<file path="src/rtl/agdc_timed_if.sv">
// Sensor/motor bundle between the garage door controller and its surroundings.
// The sensor side (button, limit switches, beam) drives the controller;
// the controller drives the motor commands and status panel.
interface agdc_timed_if;
   logic       Activate;
   logic       UP_Max;
   logic       DN_Max;
   logic       Obstruct;
   logic       UP_M;
   logic       DN_M;
   logic       Fault;
   logic [2:0] State;

   // Environment side: sensors out, motor/status in
   modport master (
      output Activate, UP_Max, DN_Max, Obstruct,
      input  UP_M, DN_M, Fault, State
   );

   // Controller side: sensors in, motor/status out
   modport slave (
      input  Activate, UP_Max, DN_Max, Obstruct,
      output UP_M, DN_M, Fault, State
   );
endinterface

</file>
<file path="src/rtl/agdc_timed.sv">
// Second-generation garage door controller: motion FSM with travel watchdog,
// obstruction auto-reverse, pause with direction memory, auto-close from the
// fully-open position and a latched fault state.
module agdc_timed #(
   parameter int unsigned TW            = 16,
   parameter int unsigned TIMEOUT_CYC   = 1000,
   parameter int unsigned AUTOCLOSE_CYC = 5000
) (
   input  logic          CLK,
   input  logic          RST,
   agdc_timed_if.slave   bus
);

   typedef enum logic [2:0] {
      S_IDLE  = 3'd0,
      S_MV_UP = 3'd1,
      S_MV_DN = 3'd2,
      S_STOP  = 3'd3,
      S_FAULT = 3'd4
   } state_t;

   localparam logic          AC_EN   = (AUTOCLOSE_CYC != 0);
   localparam logic [TW-1:0] TO_LAST = TW'(TIMEOUT_CYC - 1);
   // With auto-close disabled the compare value is never used.
   localparam logic [TW-1:0] AC_LAST = AC_EN ? TW'(AUTOCLOSE_CYC - 1) : {TW{1'b0}};

   state_t        state_q, state_d;
   logic [TW-1:0] timer_q, timer_d;
   logic          act_q;
   logic          last_dir_q, last_dir_d;   // 0 = last moved up, 1 = last moved down
   logic          up_m_q, dn_m_q, fault_q;

   logic          act_rise_s;
   logic          both_lim_s;
   logic          ac_count_s;
   logic          timeout_s;
   logic [TW-1:0] timer_inc_s;

   assign act_rise_s  = bus.Activate & ~act_q;
   assign both_lim_s  = bus.UP_Max & bus.DN_Max;
   // Auto-close counts only while parked fully open with a clear beam.
   assign ac_count_s  = AC_EN & bus.UP_Max & ~bus.Obstruct;
   assign timeout_s   = (timer_q == TO_LAST);
   assign timer_inc_s = (timer_q == {TW{1'b1}}) ? timer_q : timer_q + {{(TW-1){1'b0}}, 1'b1};

   // Next-state selection; each state's checks are in priority order.
   always_comb begin
      state_d = state_q;
      case (state_q)
         S_IDLE: begin
            if (both_lim_s)                                      state_d = S_FAULT;
            else if (act_rise_s && bus.DN_Max)                   state_d = S_MV_UP;
            else if (act_rise_s && bus.UP_Max)                   state_d = S_MV_DN;
            else if (act_rise_s)                                 state_d = S_MV_UP;
            else if (ac_count_s && (timer_q == AC_LAST))         state_d = S_MV_DN;
            else                                                 state_d = S_IDLE;
         end
         S_MV_UP: begin
            if (both_lim_s)                                      state_d = S_FAULT;
            else if (bus.UP_Max)                                 state_d = S_IDLE;
            else if (timeout_s)                                  state_d = S_FAULT;
            else if (act_rise_s)                                 state_d = S_STOP;
            else                                                 state_d = S_MV_UP;
         end
         S_MV_DN: begin
            if (both_lim_s)                                      state_d = S_FAULT;
            else if (bus.Obstruct)                               state_d = S_MV_UP;
            else if (bus.DN_Max)                                 state_d = S_IDLE;
            else if (timeout_s)                                  state_d = S_FAULT;
            else if (act_rise_s)                                 state_d = S_STOP;
            else                                                 state_d = S_MV_DN;
         end
         S_STOP: begin
            // Resume opposite to the last travel; never close into an obstruction.
            if (act_rise_s && !last_dir_q && !bus.Obstruct)      state_d = S_MV_DN;
            else if (act_rise_s)                                 state_d = S_MV_UP;
            else if (both_lim_s)                                 state_d = S_FAULT;
            else                                                 state_d = S_STOP;
         end
         S_FAULT: state_d = S_FAULT;
         default: state_d = S_FAULT;
      endcase
   end

   // Timer and direction memory next values.
   always_comb begin
      timer_d    = timer_q;
      last_dir_d = last_dir_q;
      if (state_d != state_q) begin
         timer_d = {TW{1'b0}};
      end else if ((state_q == S_MV_UP) || (state_q == S_MV_DN)) begin
         timer_d = timer_inc_s;
      end else if ((state_q == S_IDLE) && ac_count_s) begin
         timer_d = timer_inc_s;
      end else if (state_q == S_IDLE) begin
         timer_d = {TW{1'b0}};
      end else begin
         timer_d = timer_q;
      end

      if ((state_d != state_q) && (state_d == S_MV_UP)) begin
         last_dir_d = 1'b0;
      end else if ((state_d != state_q) && (state_d == S_MV_DN)) begin
         last_dir_d = 1'b1;
      end else begin
         last_dir_d = last_dir_q;
      end
   end

   // State, timer, edge detector and motor/fault outputs, all registered.
   always_ff @(posedge CLK or posedge RST) begin
      if (RST) begin
         state_q    <= S_IDLE;
         timer_q    <= {TW{1'b0}};
         act_q      <= 1'b0;
         last_dir_q <= 1'b0;
         up_m_q     <= 1'b0;
         dn_m_q     <= 1'b0;
         fault_q    <= 1'b0;
      end else begin
         state_q    <= state_d;
         timer_q    <= timer_d;
         act_q      <= bus.Activate;
         last_dir_q <= last_dir_d;
         up_m_q     <= (state_d == S_MV_UP);
         dn_m_q     <= (state_d == S_MV_DN);
         fault_q    <= (state_d == S_FAULT);
      end
   end

   assign bus.State = state_q;
   assign bus.UP_M  = up_m_q;
   assign bus.DN_M  = dn_m_q;
   assign bus.Fault = fault_q;

endmodule
</file>
<file path="src/flat_wrapper.sv">
// flat-port wrapper written by rule: the top's interface ports become plain ports
module agdc_timed_flat 
#(
   parameter int unsigned TW            = 16,
   parameter int unsigned TIMEOUT_CYC   = 1000,
   parameter int unsigned AUTOCLOSE_CYC = 5000
)
  (CLK, RST, bus_Activate, bus_UP_Max, bus_DN_Max, bus_Obstruct, bus_UP_M, bus_DN_M, bus_Fault, bus_State);
  agdc_timed_if bus_i ();
  input  logic CLK;
  input  logic RST;
  input wire logic [$bits(bus_i.Activate)-1:0] bus_Activate;
  input wire logic [$bits(bus_i.UP_Max)-1:0] bus_UP_Max;
  input wire logic [$bits(bus_i.DN_Max)-1:0] bus_DN_Max;
  input wire logic [$bits(bus_i.Obstruct)-1:0] bus_Obstruct;
  output wire logic [$bits(bus_i.UP_M)-1:0] bus_UP_M;
  output wire logic [$bits(bus_i.DN_M)-1:0] bus_DN_M;
  output wire logic [$bits(bus_i.Fault)-1:0] bus_Fault;
  output wire logic [$bits(bus_i.State)-1:0] bus_State;
  assign bus_i.Activate = bus_Activate;
  assign bus_i.UP_Max = bus_UP_Max;
  assign bus_i.DN_Max = bus_DN_Max;
  assign bus_i.Obstruct = bus_Obstruct;
  assign bus_UP_M = bus_i.UP_M;
  assign bus_DN_M = bus_i.DN_M;
  assign bus_Fault = bus_i.Fault;
  assign bus_State = bus_i.State;
  agdc_timed #(.TW(TW), .TIMEOUT_CYC(TIMEOUT_CYC), .AUTOCLOSE_CYC(AUTOCLOSE_CYC)) u_core (.CLK(CLK), .RST(RST), .bus(bus_i));
endmodule
</file>
<file path="config.mk">
export PLATFORM = ihp-sg13g2
export DESIGN_NAME = agdc_timed_flat
export DESIGN_NICKNAME = d
export VERILOG_FILES = /design/src/rtl/agdc_timed_if.sv /design/src/rtl/agdc_timed.sv /design/src/flat_wrapper.sv
export SDC_FILE = /design/constraint.sdc
export NUM_CORES = 1
export LEC_CHECK = 0
export BUFFER_PORTS_ARGS = -buffer_cell sg13g2_buf_2
export CAP_MARGIN = 20
export CORE_UTILIZATION = 55
export CTS_BUF_LIST = sg13g2_buf_16
export DETAILED_ROUTE_END_ITERATION = 10
export GPL_TIMING_DRIVEN = 0
export MAX_ROUTING_LAYER = Metal4
export PLACE_DENSITY = 0.75
export SYNTH_ARGS = -nofsm -noshare
export SYNTH_HDL_FRONTEND = slang
export SYNTH_SLANG_ARGS = --single-unit
</file>
<file path="constraint.sdc">
create_clock -name CLK -period 1.9 [get_ports CLK]
set_input_delay 0.095 -clock CLK [delete_from_list [all_inputs] [get_ports CLK]]
set_output_delay 0.095 -clock CLK [all_outputs]
set_load 0.01 [all_outputs]
</file>
# Word-level counts from Yosys, hierarchy flattened
# Index checks and enable logic that the tools add are counted.
# op_classes
addsub	1
eq_ne	10
mux	25
bitwise_logic	5
n_reduce_logical	14
# ops
op	n
$mux W16	5
$mux W3	14
$add A16 B1 Y16 const B	1
$eq A16 B10 Y1 const B	1
$eq A16 B13 Y1 const B	1
$eq A16 B16 Y1 const B	1
$pmux W3 S4	1
$eq A3 B2 Y1 const B	3
$logic_and A1 B1 Y1	8
$eq A3 B1 Y1 const B	2
$mux W2	2
$reduce_bool A4 Y1	1
$and A1 B1 Y1	3
$eq A3 B3 Y1 const B	1
$logic_not A3 Y1	1
$mux W1	3
$ne A3 B3 Y1	1
$logic_not A1 Y1	2
$not A1 Y1	2
$reduce_bool A2 Y1	1
$logic_or A1 B1 Y1	1
# totals
regBits	24
inputBits	6
elab_cells	62

# Depth between registers and ports, before layout
# Gate-level depths: netlist of the first run.
# depth
ltp_word	13
depth_mapped	10
depth_no_buf	7

# Worst setup path before layout of the first run
# No wires, ideal clock.
# synth_timing
kind	reg-to-reg
start	reg u_core.timer_q[0]
end	reg u_core.timer_q[6]
setup_ps	138
arrival_ps	1262
required_ps	1762
slack_ps	500
stages_incl_launch_ff	11
path_buffers	3
cell_sequence	dfrbpq_1 -> and3_1 -> buf_8 -> nand4_1 -> o21ai_1 -> nand3_1 -> nor3_2 -> o21ai_1 -> buf_4 -> buf_16 -> a221oi_1
# synth_via
elab_chain_len	10
# synth_lines
item	line_no	rtl
start, declared	agdc_timed.sv:28	logic [TW-1:0] timer_q, timer_d;
start signal, assigned	agdc_timed.sv:114	timer_q <= {TW{1'b0}};
start signal, assigned	agdc_timed.sv:122	timer_q <= timer_d;
$eq A16 B13 Y1	agdc_timed.sv:55	else if (ac_count_s && (timer_q == AC_LAST)) state_d = S_MV_DN;
$logic_and A1 B1 Y1	agdc_timed.sv:55	
$mux W2	agdc_timed.sv:55	
$mux W3	agdc_timed.sv:54	else if (act_rise_s) state_d = S_MV_UP;
$mux W3	agdc_timed.sv:53	else if (act_rise_s && bus.UP_Max) state_d = S_MV_DN;
$mux W3	agdc_timed.sv:52	else if (act_rise_s && bus.DN_Max) state_d = S_MV_UP;
$mux W3	agdc_timed.sv:51	if (both_lim_s) state_d = S_FAULT;
$pmux W3 S4	agdc_timed.sv:49	case (state_q)
$ne A3 B3 Y1	agdc_timed.sv:89	if (state_d != state_q) begin
$reduce_bool A4 Y1 (no source line) or $mux W16 (tied branches)	--	
# Parallel ways exist; a longest one is shown, timed or not.
# A chain may end at the register's enable or synchronous reset.

# Worst setup path after layout of the first run
# layout_timing
start	reg u_core.timer_q[0]
end	reg u_core.timer_q[8]
# Same word-level chain as after synthesis.

==> parameters.txt, run 1 <==
Parameter                              Value

Power and ir drop
  Logic pwr share ... 0.030
  Total power after layout ... about 1.2 mW
  Internal cell power ... between 1 and 1.5 mW
  Leakage power figure ... roughly 120 nW
  Part of the power in the clock network ... 0.430
  Part of the total power dissipated in sequential elements ... 0.539
  Net Switching ... about 0.18 mW
  Power per Cell Area ... about 400 mW/mm^2
  Switching share of power ... 0.146
  IR drop worst, VDD ... roughly 2.2 mV

Clocking
  CTS sink cnt ... 23
  Root Buffer ... sg13g2_buf_16
  Skew-Pair Late Insertion Delay ... roughly 130 ps
  H-tree lvl count ... 2
  Clock tree buffer depth ... 2
  CTS hold repair buffers ... 0
  Clock transition time at the flip-flop clock pins of the worst setup and hold paths ... about 20 ps
  Total CTS buffers ... 5
  TritonCTS clock tree ... built

Detailed routing
  Via density ... between 6 and 7
  Metal3 WL post-DR ... 2.02 mm
  Overall routed net length ... between 5 and 6 mm
  Antenna viol nets, final ... 0
  DRC viols ... 0
  Total vias in the final route ... 1492
  Detailed-routing iteration count for the pre-antenna-repair pass ... 5
  DRT Metal2 WL ... ~2.8 mm
  DR WL Metal4 ... around 300 um
  Routed WL per cell ... roughly 23 um
  Drt first-iter violations ... between 150 and 200

Placement
  Port Buf Inserts ... 11
  Dpl hpwl ... about 3.8 mm
  Gpl congestion ... roughly 0.54

STA
  Endpoints failing setup ... 0
  Clock tree skew after final layout ... between 1 and 1.5 ps
  Post-layout minimum cycle time ... approximately 1700 ps
  Hold Violations, Final ... 0
  Setup repair after global routing missed its margin ... no
  Fin Setup TNS ... 0 ps
  Tightest slew margin relative to the limit ... 0.867
  Achievable clock frequency ... approximately 0.59 GHz
  Worst-margin pin slew ... 334 ps
  Slew Viols, Final ... 0
  Max-fanout violation count ... 0
  Portion of the clock cycle consumed by the worst path in the final layout ... 0.892

Global routing
  Residual overflow from global routing ... 0
  Antenna violations before repair ... 0
  Global-route wire length before repair ... around 8.6 mm
  Largest net degree at the start of global routing ... 9
  Via count of the first global-routing pass ... ~1400
  All-Layer GR Usage ... 0.0976

Yosys
  Count of mapped cells out of synthesis ... about 190
  Top cell type by total area after synthesis ... sg13g2_dfrbpq_1
  Post-synthesis sequential area ratio ... 0.410
  Synth Flop Type ... sg13g2_dfrbpq_1
  Yosys reg bits ... 23
  Area share of the largest cell type after synthesis ... 0.410
  Netlist area before placement ... about 0.0027 sq mm
  Post-Synthesis Mean Instance Area ... around 15 sq um
  Leading post-synthesis cells by cell area ... sg13g2_dfrbpq_1 41%, sg13g2_a21oi_1 8.6%, sg13g2_nand3_1 5.6%
  Yosys synthesis warning count ... 1
  Distinct cell type count after synthesis ... 27
  Syn Nets ... approximately 190

Worst setup path
  Worst reg-to-reg path cell count ... 12
  Crit Reg-Reg Startpoint ... u_core.timer_q[0]$_DFFE_PP0P_
  Critical path startpoint category ... flip-flop
  Maximum fanout encountered on the critical timing path ... 8
  Required time of the critical path ... around 1900 ps
  Kind of end point of the critical path ... flip-flop
  Worst Path Class, Setup ... reg2reg
  Critical Path AT ... roughly 1700 ps
  R2R Setup Slk ... ~210 ps
  Capture instance of the worst register-to-register path ... u_core.timer_q[8]$_DFFE_PP0P_

Flow run
  Number of max-capacitance violations reported ... 0

Hold path
  Worst hold stages ... 1
  Hold path startpoint ... bus_Activate
  Hold endpoint ... u_core.act_q$_DFF_PP0_
  Tightest Hold Check Type ... in2reg

Floorplanning
  Die height ... ~110 um
  X dimension of the die ... between 100 and 150 um
  Tap Cells ... 0
  Die Footprint ... roughly 0.011 sq mm
  Number of top-level design ports ... 12
  Initial Utilization ... 0.576
  Std-Cell Core Area ... between 0.004 and 0.005 sq mm
  Rows ... 18

Finish
  Highest-count cells in the layout ignoring fill and taps ... 26 x sg13g2_a21oi_1, 23 x sg13g2_dfrbpq_1, 17 x sg13g2_buf_1, 17 x sg13g2_nand3_1, 15 x sg13g2_nand2_1
  Fraction of final layout cells with drive strength greater than 1 ... 0.152
  Area growth from synthesis to final layout ... 15.6%
  Most common cell after layout, fill and taps aside ... sg13g2_a21oi_1
  Number of nets in the final layout ... between 200 and 250
  Diode insertion count for antenna repair ... 0

Run status
  Run status ... complete, no violations
-- worst max-delay path, cell delays in order (launching register included) --
cell and delay [ps]:
sg13g2_dfrbpq_1 210, sg13g2_and3_1 150, sg13g2_buf_8 80, sg13g2_nand4_1 110
sg13g2_buf_4 120, sg13g2_o21ai_1 100, sg13g2_nand3_1 150, sg13g2_nor3_2 130
sg13g2_o21ai_1 70, sg13g2_buf_4 110, sg13g2_buf_16 80, sg13g2_buf_2 140
sg13g2_nor3_2 110
-- worst max path at each step --
stage | from | end | slack (ps)
after CTS | u_core.timer_q[11]$_DFFE_PP0P_ | u_core.timer_q[8]$_DFFE_PP0P_ | 10
after floorplan | u_core.timer_q[0]$_DFFE_PP0P_ | u_core.timer_q[6]$_DFFE_PP0P_ | 500
after global placement | u_core.timer_q[0]$_DFFE_PP0P_ | u_core.timer_q[13]$_DFFE_PP0P_ | 310
after detailed placement | u_core.timer_q[0]$_DFFE_PP0P_ | u_core.timer_q[8]$_DFFE_PP0P_ | 50
after global routing | u_core.timer_q[0]$_DFFE_PP0P_ | u_core.timer_q[7]$_DFFE_PP0P_ | 60
final | u_core.timer_q[0]$_DFFE_PP0P_ | u_core.timer_q[8]$_DFFE_PP0P_ | 210
-- Yosys cell counts (5+ instances only) --
library cell     instances
sg13g2_a21oi_1          26
sg13g2_dfrbpq_1         23
sg13g2_nand3_1          17
sg13g2_nand2_1          15
sg13g2_and2_1           10
sg13g2_inv_1             9
sg13g2_nor3_1            9
sg13g2_nor2_1            8
sg13g2_nor3_2            8
sg13g2_o21ai_1           8
sg13g2_buf_1             7
sg13g2_nand4_1           7
sg13g2_nor2b_1           7
sg13g2_and3_1            5
sg13g2_nand2b_1          5
-- flip-flops by register name, indices dropped and copies added (netlist names) --
register,cells
u_core.last_dir_q,1
u_core.act_q,1
u_core.bus.Fault,1
u_core.bus.State,2
u_core.bus.UP_M,1
u_core.bus.DN_M,1
u_core.timer_q,16
-- power by group through the flow --
stage                     Clock (mW)  Sequential [mW]  Combinational, mW
after CTS                      0.539            0.668             0.0373
after floorplan                    0            0.670             0.0230
after global placement             0            0.672             0.0333
final                          0.533            0.668             0.0375
after detailed placement           0            0.673             0.0369
after global routing           0.561            0.669             0.0420
-- per-stage QoR --
stage / util / instance area, sq um / hold slack, ps / setup slack [ps] / std cells
detailed placement: 0.614 / 2930 / 200 / 54.8 / 210
global route: 0.666 / 3180 / 50.1 / 63.6 / 217
CTS: 0.663 / 3160 / 51.5 / 12.6 / 216
global placement: 0.597 / 2850 / 197 / 312 / 199
finish: 0.666 / 3180 / 60.0 / 205 / 217
floorplan: - / 2750 / 127 / 500 / 188
-- per-layer routing --
| layer | GRT usage | part of all wire | up-vias |
|---|---|---|---|
| Metal5 | - | 0 | - |
| Metal4 | 0 | 0.058 | 0 |
| Metal1 | - | - | 744 |
| Metal2 | 0.202 | 0.54 | 691 |
| Metal3 | 0.0927 | 0.40 | 57 |
-- what timing repair did --
item / in CTS / in global routing
gates resized for setup: 0 / 1
setup buffers: 0 / 1
endpoints found under the setup margin: 0 / 8
-- final cells by class --
cell class,count,area (sq um)
fillers,249,1590
plain buffers,11,149
inverters,9,49.0
repair buffers,23,196
flip-flops and latches,23,1130
clock buffers,5,227
multi-input cells,145,1420
clock inverters,1,5.44
-- cells by family (layout without fill, tap and decap cells) --
kind of cell	count (synthesis)	in the layout	synth area share
AOI/OAI and AO/OA	40	40	0.139
buffers and inverters	20	49	0.0720
DFF	23	23	0.410
and+or+nand+nor	105	105	0.380
(Power assumes the default switching activity.)
==> inputs of run 2 (changes only) <==
--- a/config.mk
+++ b/config.mk
@@ -13,6 +13,7 @@
 export GPL_TIMING_DRIVEN = 0
 export MAX_ROUTING_LAYER = Metal4
 export PLACE_DENSITY = 0.75
+export RECOVER_POWER = 100
 export SYNTH_ARGS = -nofsm -noshare
 export SYNTH_HDL_FRONTEND = slang
 export SYNTH_SLANG_ARGS = --single-unit
==> run 2 against run 1 <==
Highest routed layer unchanged; critical path depth unchanged; clock power about the same; sequential power about the same; largest power group unchanged; design area down 2.0%.
==> parameters.txt, run 2 (synthesis results as in run 1) <==
Parameter                              Value

STA
  Achievable clock frequency ... 0.588 GHz (was 0.590 GHz)
  Clock tree skew after final layout ... 1.50 ps (was 1.44 ps)
  Max-fanout violation count ... 0 (unchanged)
  Tightest slew margin relative to the limit ... 0.870 (was 0.867)
  Hold Violations, Final ... 0 (unchanged)
  Post-layout minimum cycle time ... 1700 ps (was 1690 ps)
  Endpoints failing setup ... 0 (unchanged)
  Fin Setup TNS ... 0 ps (unchanged)
  Worst-margin pin slew ... 326 ps (was 334 ps)
  Setup repair after global routing missed its margin ... no (unchanged)
  Slew Viols, Final ... 0 (unchanged)
  Portion of the clock cycle consumed by the worst path in the final layout ... 0.895 (was 0.892)

Clocking
  Clock transition time at the flip-flop clock pins of the worst setup and hold paths ... 20 ps (about the same)
  Total CTS buffers ... 5 (unchanged)
  H-tree lvl count ... 2 (unchanged)
  TritonCTS clock tree ... built (unchanged)
  CTS sink cnt ... 23 (unchanged)
  Root Buffer ... sg13g2_buf_16 (unchanged)
  Clock tree buffer depth ... 2 (unchanged)
  Skew-Pair Late Insertion Delay ... 130 ps (about the same)

Hold path
  Tightest Hold Check Type ... in2reg (unchanged)

Floorplanning
  Rows ... 18 (unchanged)
  Number of top-level design ports ... 12 (unchanged)
  Die height ... 106 um (unchanged)
  X dimension of the die ... 106 um (unchanged)
  Die Footprint ... 0.0112 sq mm (unchanged)
  Std-Cell Core Area ... 0.00477 sq mm (unchanged)
  Initial Utilization ... 0.576 (unchanged)
  Tap Cells ... 0 (unchanged)

Detailed routing
  Detailed-routing iteration count for the pre-antenna-repair pass ... 4 (was 5)
  Via density ... 6.93 (was 6.88)
  Drt first-iter violations ... 164 (was 152)
  Antenna viol nets, final ... 0 (unchanged)
  Overall routed net length ... 5.08 mm (was 5.07 mm)
  Routed WL per cell ... 23.4 um (about the same)
  Total vias in the final route ... 1504 (was 1492)
  DRC viols ... 0 (unchanged)

Finish
  Fraction of final layout cells with drive strength greater than 1 ... 0.0876 (was 0.152)
  Highest-count cells in the layout ignoring fill and taps ... 26 x sg13g2_a21oi_1, 25 x sg13g2_buf_1, 23 x sg13g2_dfrbpq_1 (was 26 x sg13g2_a21oi_1, 23 x sg13g2_dfrbpq_1, 17 x sg13g2_buf_1, 17 x sg13g2_nand3_1, 15 x sg13g2_nand2_1)
  Max reg flops ... 16 (unchanged)
  Most flop-heavy register ... u_core.timer_q (unchanged)
  Final core utilization ... 0.653 (was 0.666)
  Area growth from synthesis to final layout ... 13.3% (was 15.6%)
  Most common cell after layout, fill and taps aside ... sg13g2_a21oi_1 (unchanged)
  Number of nets in the final layout ... 224 (unchanged)
  Filler-free cell count of the finished design ... 217 (unchanged)
  Diode insertion count for antenna repair ... 0 (unchanged)

Placement
  Count of placed standard cells including taps ... 210 (unchanged)
  Gpl congestion ... 0.542 (unchanged)
  Dpl hpwl ... 3.80 mm (unchanged)
  Port Buf Inserts ... 11 (unchanged)

Worst setup path
  Critical path startpoint category ... flip-flop (unchanged)
  Kind of end point of the critical path ... flip-flop (unchanged)
  Required time of the critical path ... 1900 ps (about the same)
  Critical Path AT ... 1700 ps (about the same)
  Worst Path Class, Setup ... reg2reg (unchanged)
  Maximum fanout encountered on the critical timing path ... 8 (unchanged)

Global routing
  Antenna violations before repair ... 0 (unchanged)
  Global-route wire length before repair ... 8.55 mm (unchanged)
  Peak-usage layer in the global routing report ... Metal2 (unchanged)
  Largest net degree at the start of global routing ... 9 (unchanged)
  Via count of the first global-routing pass ... 1411 (unchanged)
  Metal3 demand-to-capacity share in global routing ... 0.0927 (unchanged)
  Residual overflow from global routing ... 0 (unchanged)
  Metal4 usage in global routing ... 0 (unchanged)
  All-Layer GR Usage ... 0.0976 (unchanged)
  Metal2 usage in global routing ... 0.202 (unchanged)

Run status
  Run status ... complete, no violations (unchanged)

Power and ir drop
  Power per Cell Area ... 398 mW/mm^2 (was 390 mW/mm^2)
  Leakage power figure ... 120 nW (was 118 nW)
  IR drop worst, VDD ... 1.46 mV (was 2.20 mV)

Flow run
  Number of max-capacitance violations reported ... 0 (unchanged)
## run 2: worst max-delay path: stages (launching register included)
cell and delay, ps:
sg13g2_dfrbpq_1 210, sg13g2_and3_1 150, sg13g2_buf_8 80, sg13g2_nand4_1 110
sg13g2_buf_4 120, sg13g2_o21ai_1 100, sg13g2_nand3_1 140, sg13g2_nor3_2 130
sg13g2_o21ai_1 70, sg13g2_buf_4 120, sg13g2_buf_16 80, sg13g2_buf_2 120
sg13g2_nor3_1 120
## run 2: layer usage
metal / share of wire / wire (um)
Metal5: 0 / 0
Metal4: 0.057 / 291
Metal2: 0.55 / 2780
Metal3: 0.40 / 2010
## run 2: cell type report
cell class                 instances  area [sq um]
inverter                           9          49.0
sequential                        23          1130
timing repair buffer              23           183
buffer                            11           142
clock inverter                     1          5.44
fill                             259          1650
clock buffer                       5           227
multi-input combinational        145          1380
## run 2: repair_timing
action / CTS / global route
endpoints found under the hold margin: 0 / 0
setup buffers: 0 / 1
hold buffers: 0 / 0
endpoints found under the setup margin: 0 / 8
gates resized for setup: 0 / 1
## run 2: path summary, 6_finish.rpt
kind	from	to	slack, ps	cells after the start
max	u_core.timer_q[0]$_DFFE_PP0P_	u_core.timer_q[14]$_DFFE_PP0P_	200	12
min	bus_Activate	u_core.act_q$_DFF_PP0_	60	1
max reg2reg	u_core.timer_q[0]$_DFFE_PP0P_	u_core.timer_q[14]$_DFFE_PP0P_	200	12
min reg2reg	u_core.timer_q[1]$_DFFE_PP0P_	u_core.timer_q[1]$_DFFE_PP0P_	300	2
max in group asynchronous	RST	u_core.bus.State[0]$_DFF_PP0_	1300	4
min in group asynchronous	RST	u_core.timer_q[8]$_DFFE_PP0P_	290	3
## run 2: through the flow
stage               worst slack (ps)  power (mW)  hold WS (ps)  instance area, sq um
floorplan                        500       0.693           127                  2750
global placement                 312       0.705           197                  2850
detailed placement              54.8       0.709           200                  2930
CTS                             12.6        1.24          51.5                  3160
global route                    40.5        1.27          58.5                  3110
finish                           199        1.24          64.7                  3110
## run 2: power breakdown
| group | switching (mW) | internal [mW] |
|---|---|---|
| Sequential | 0.00776 | 0.660 |
| Clock | 0.150 | 0.384 |
| Combinational | 0.0238 | 0.0132 |
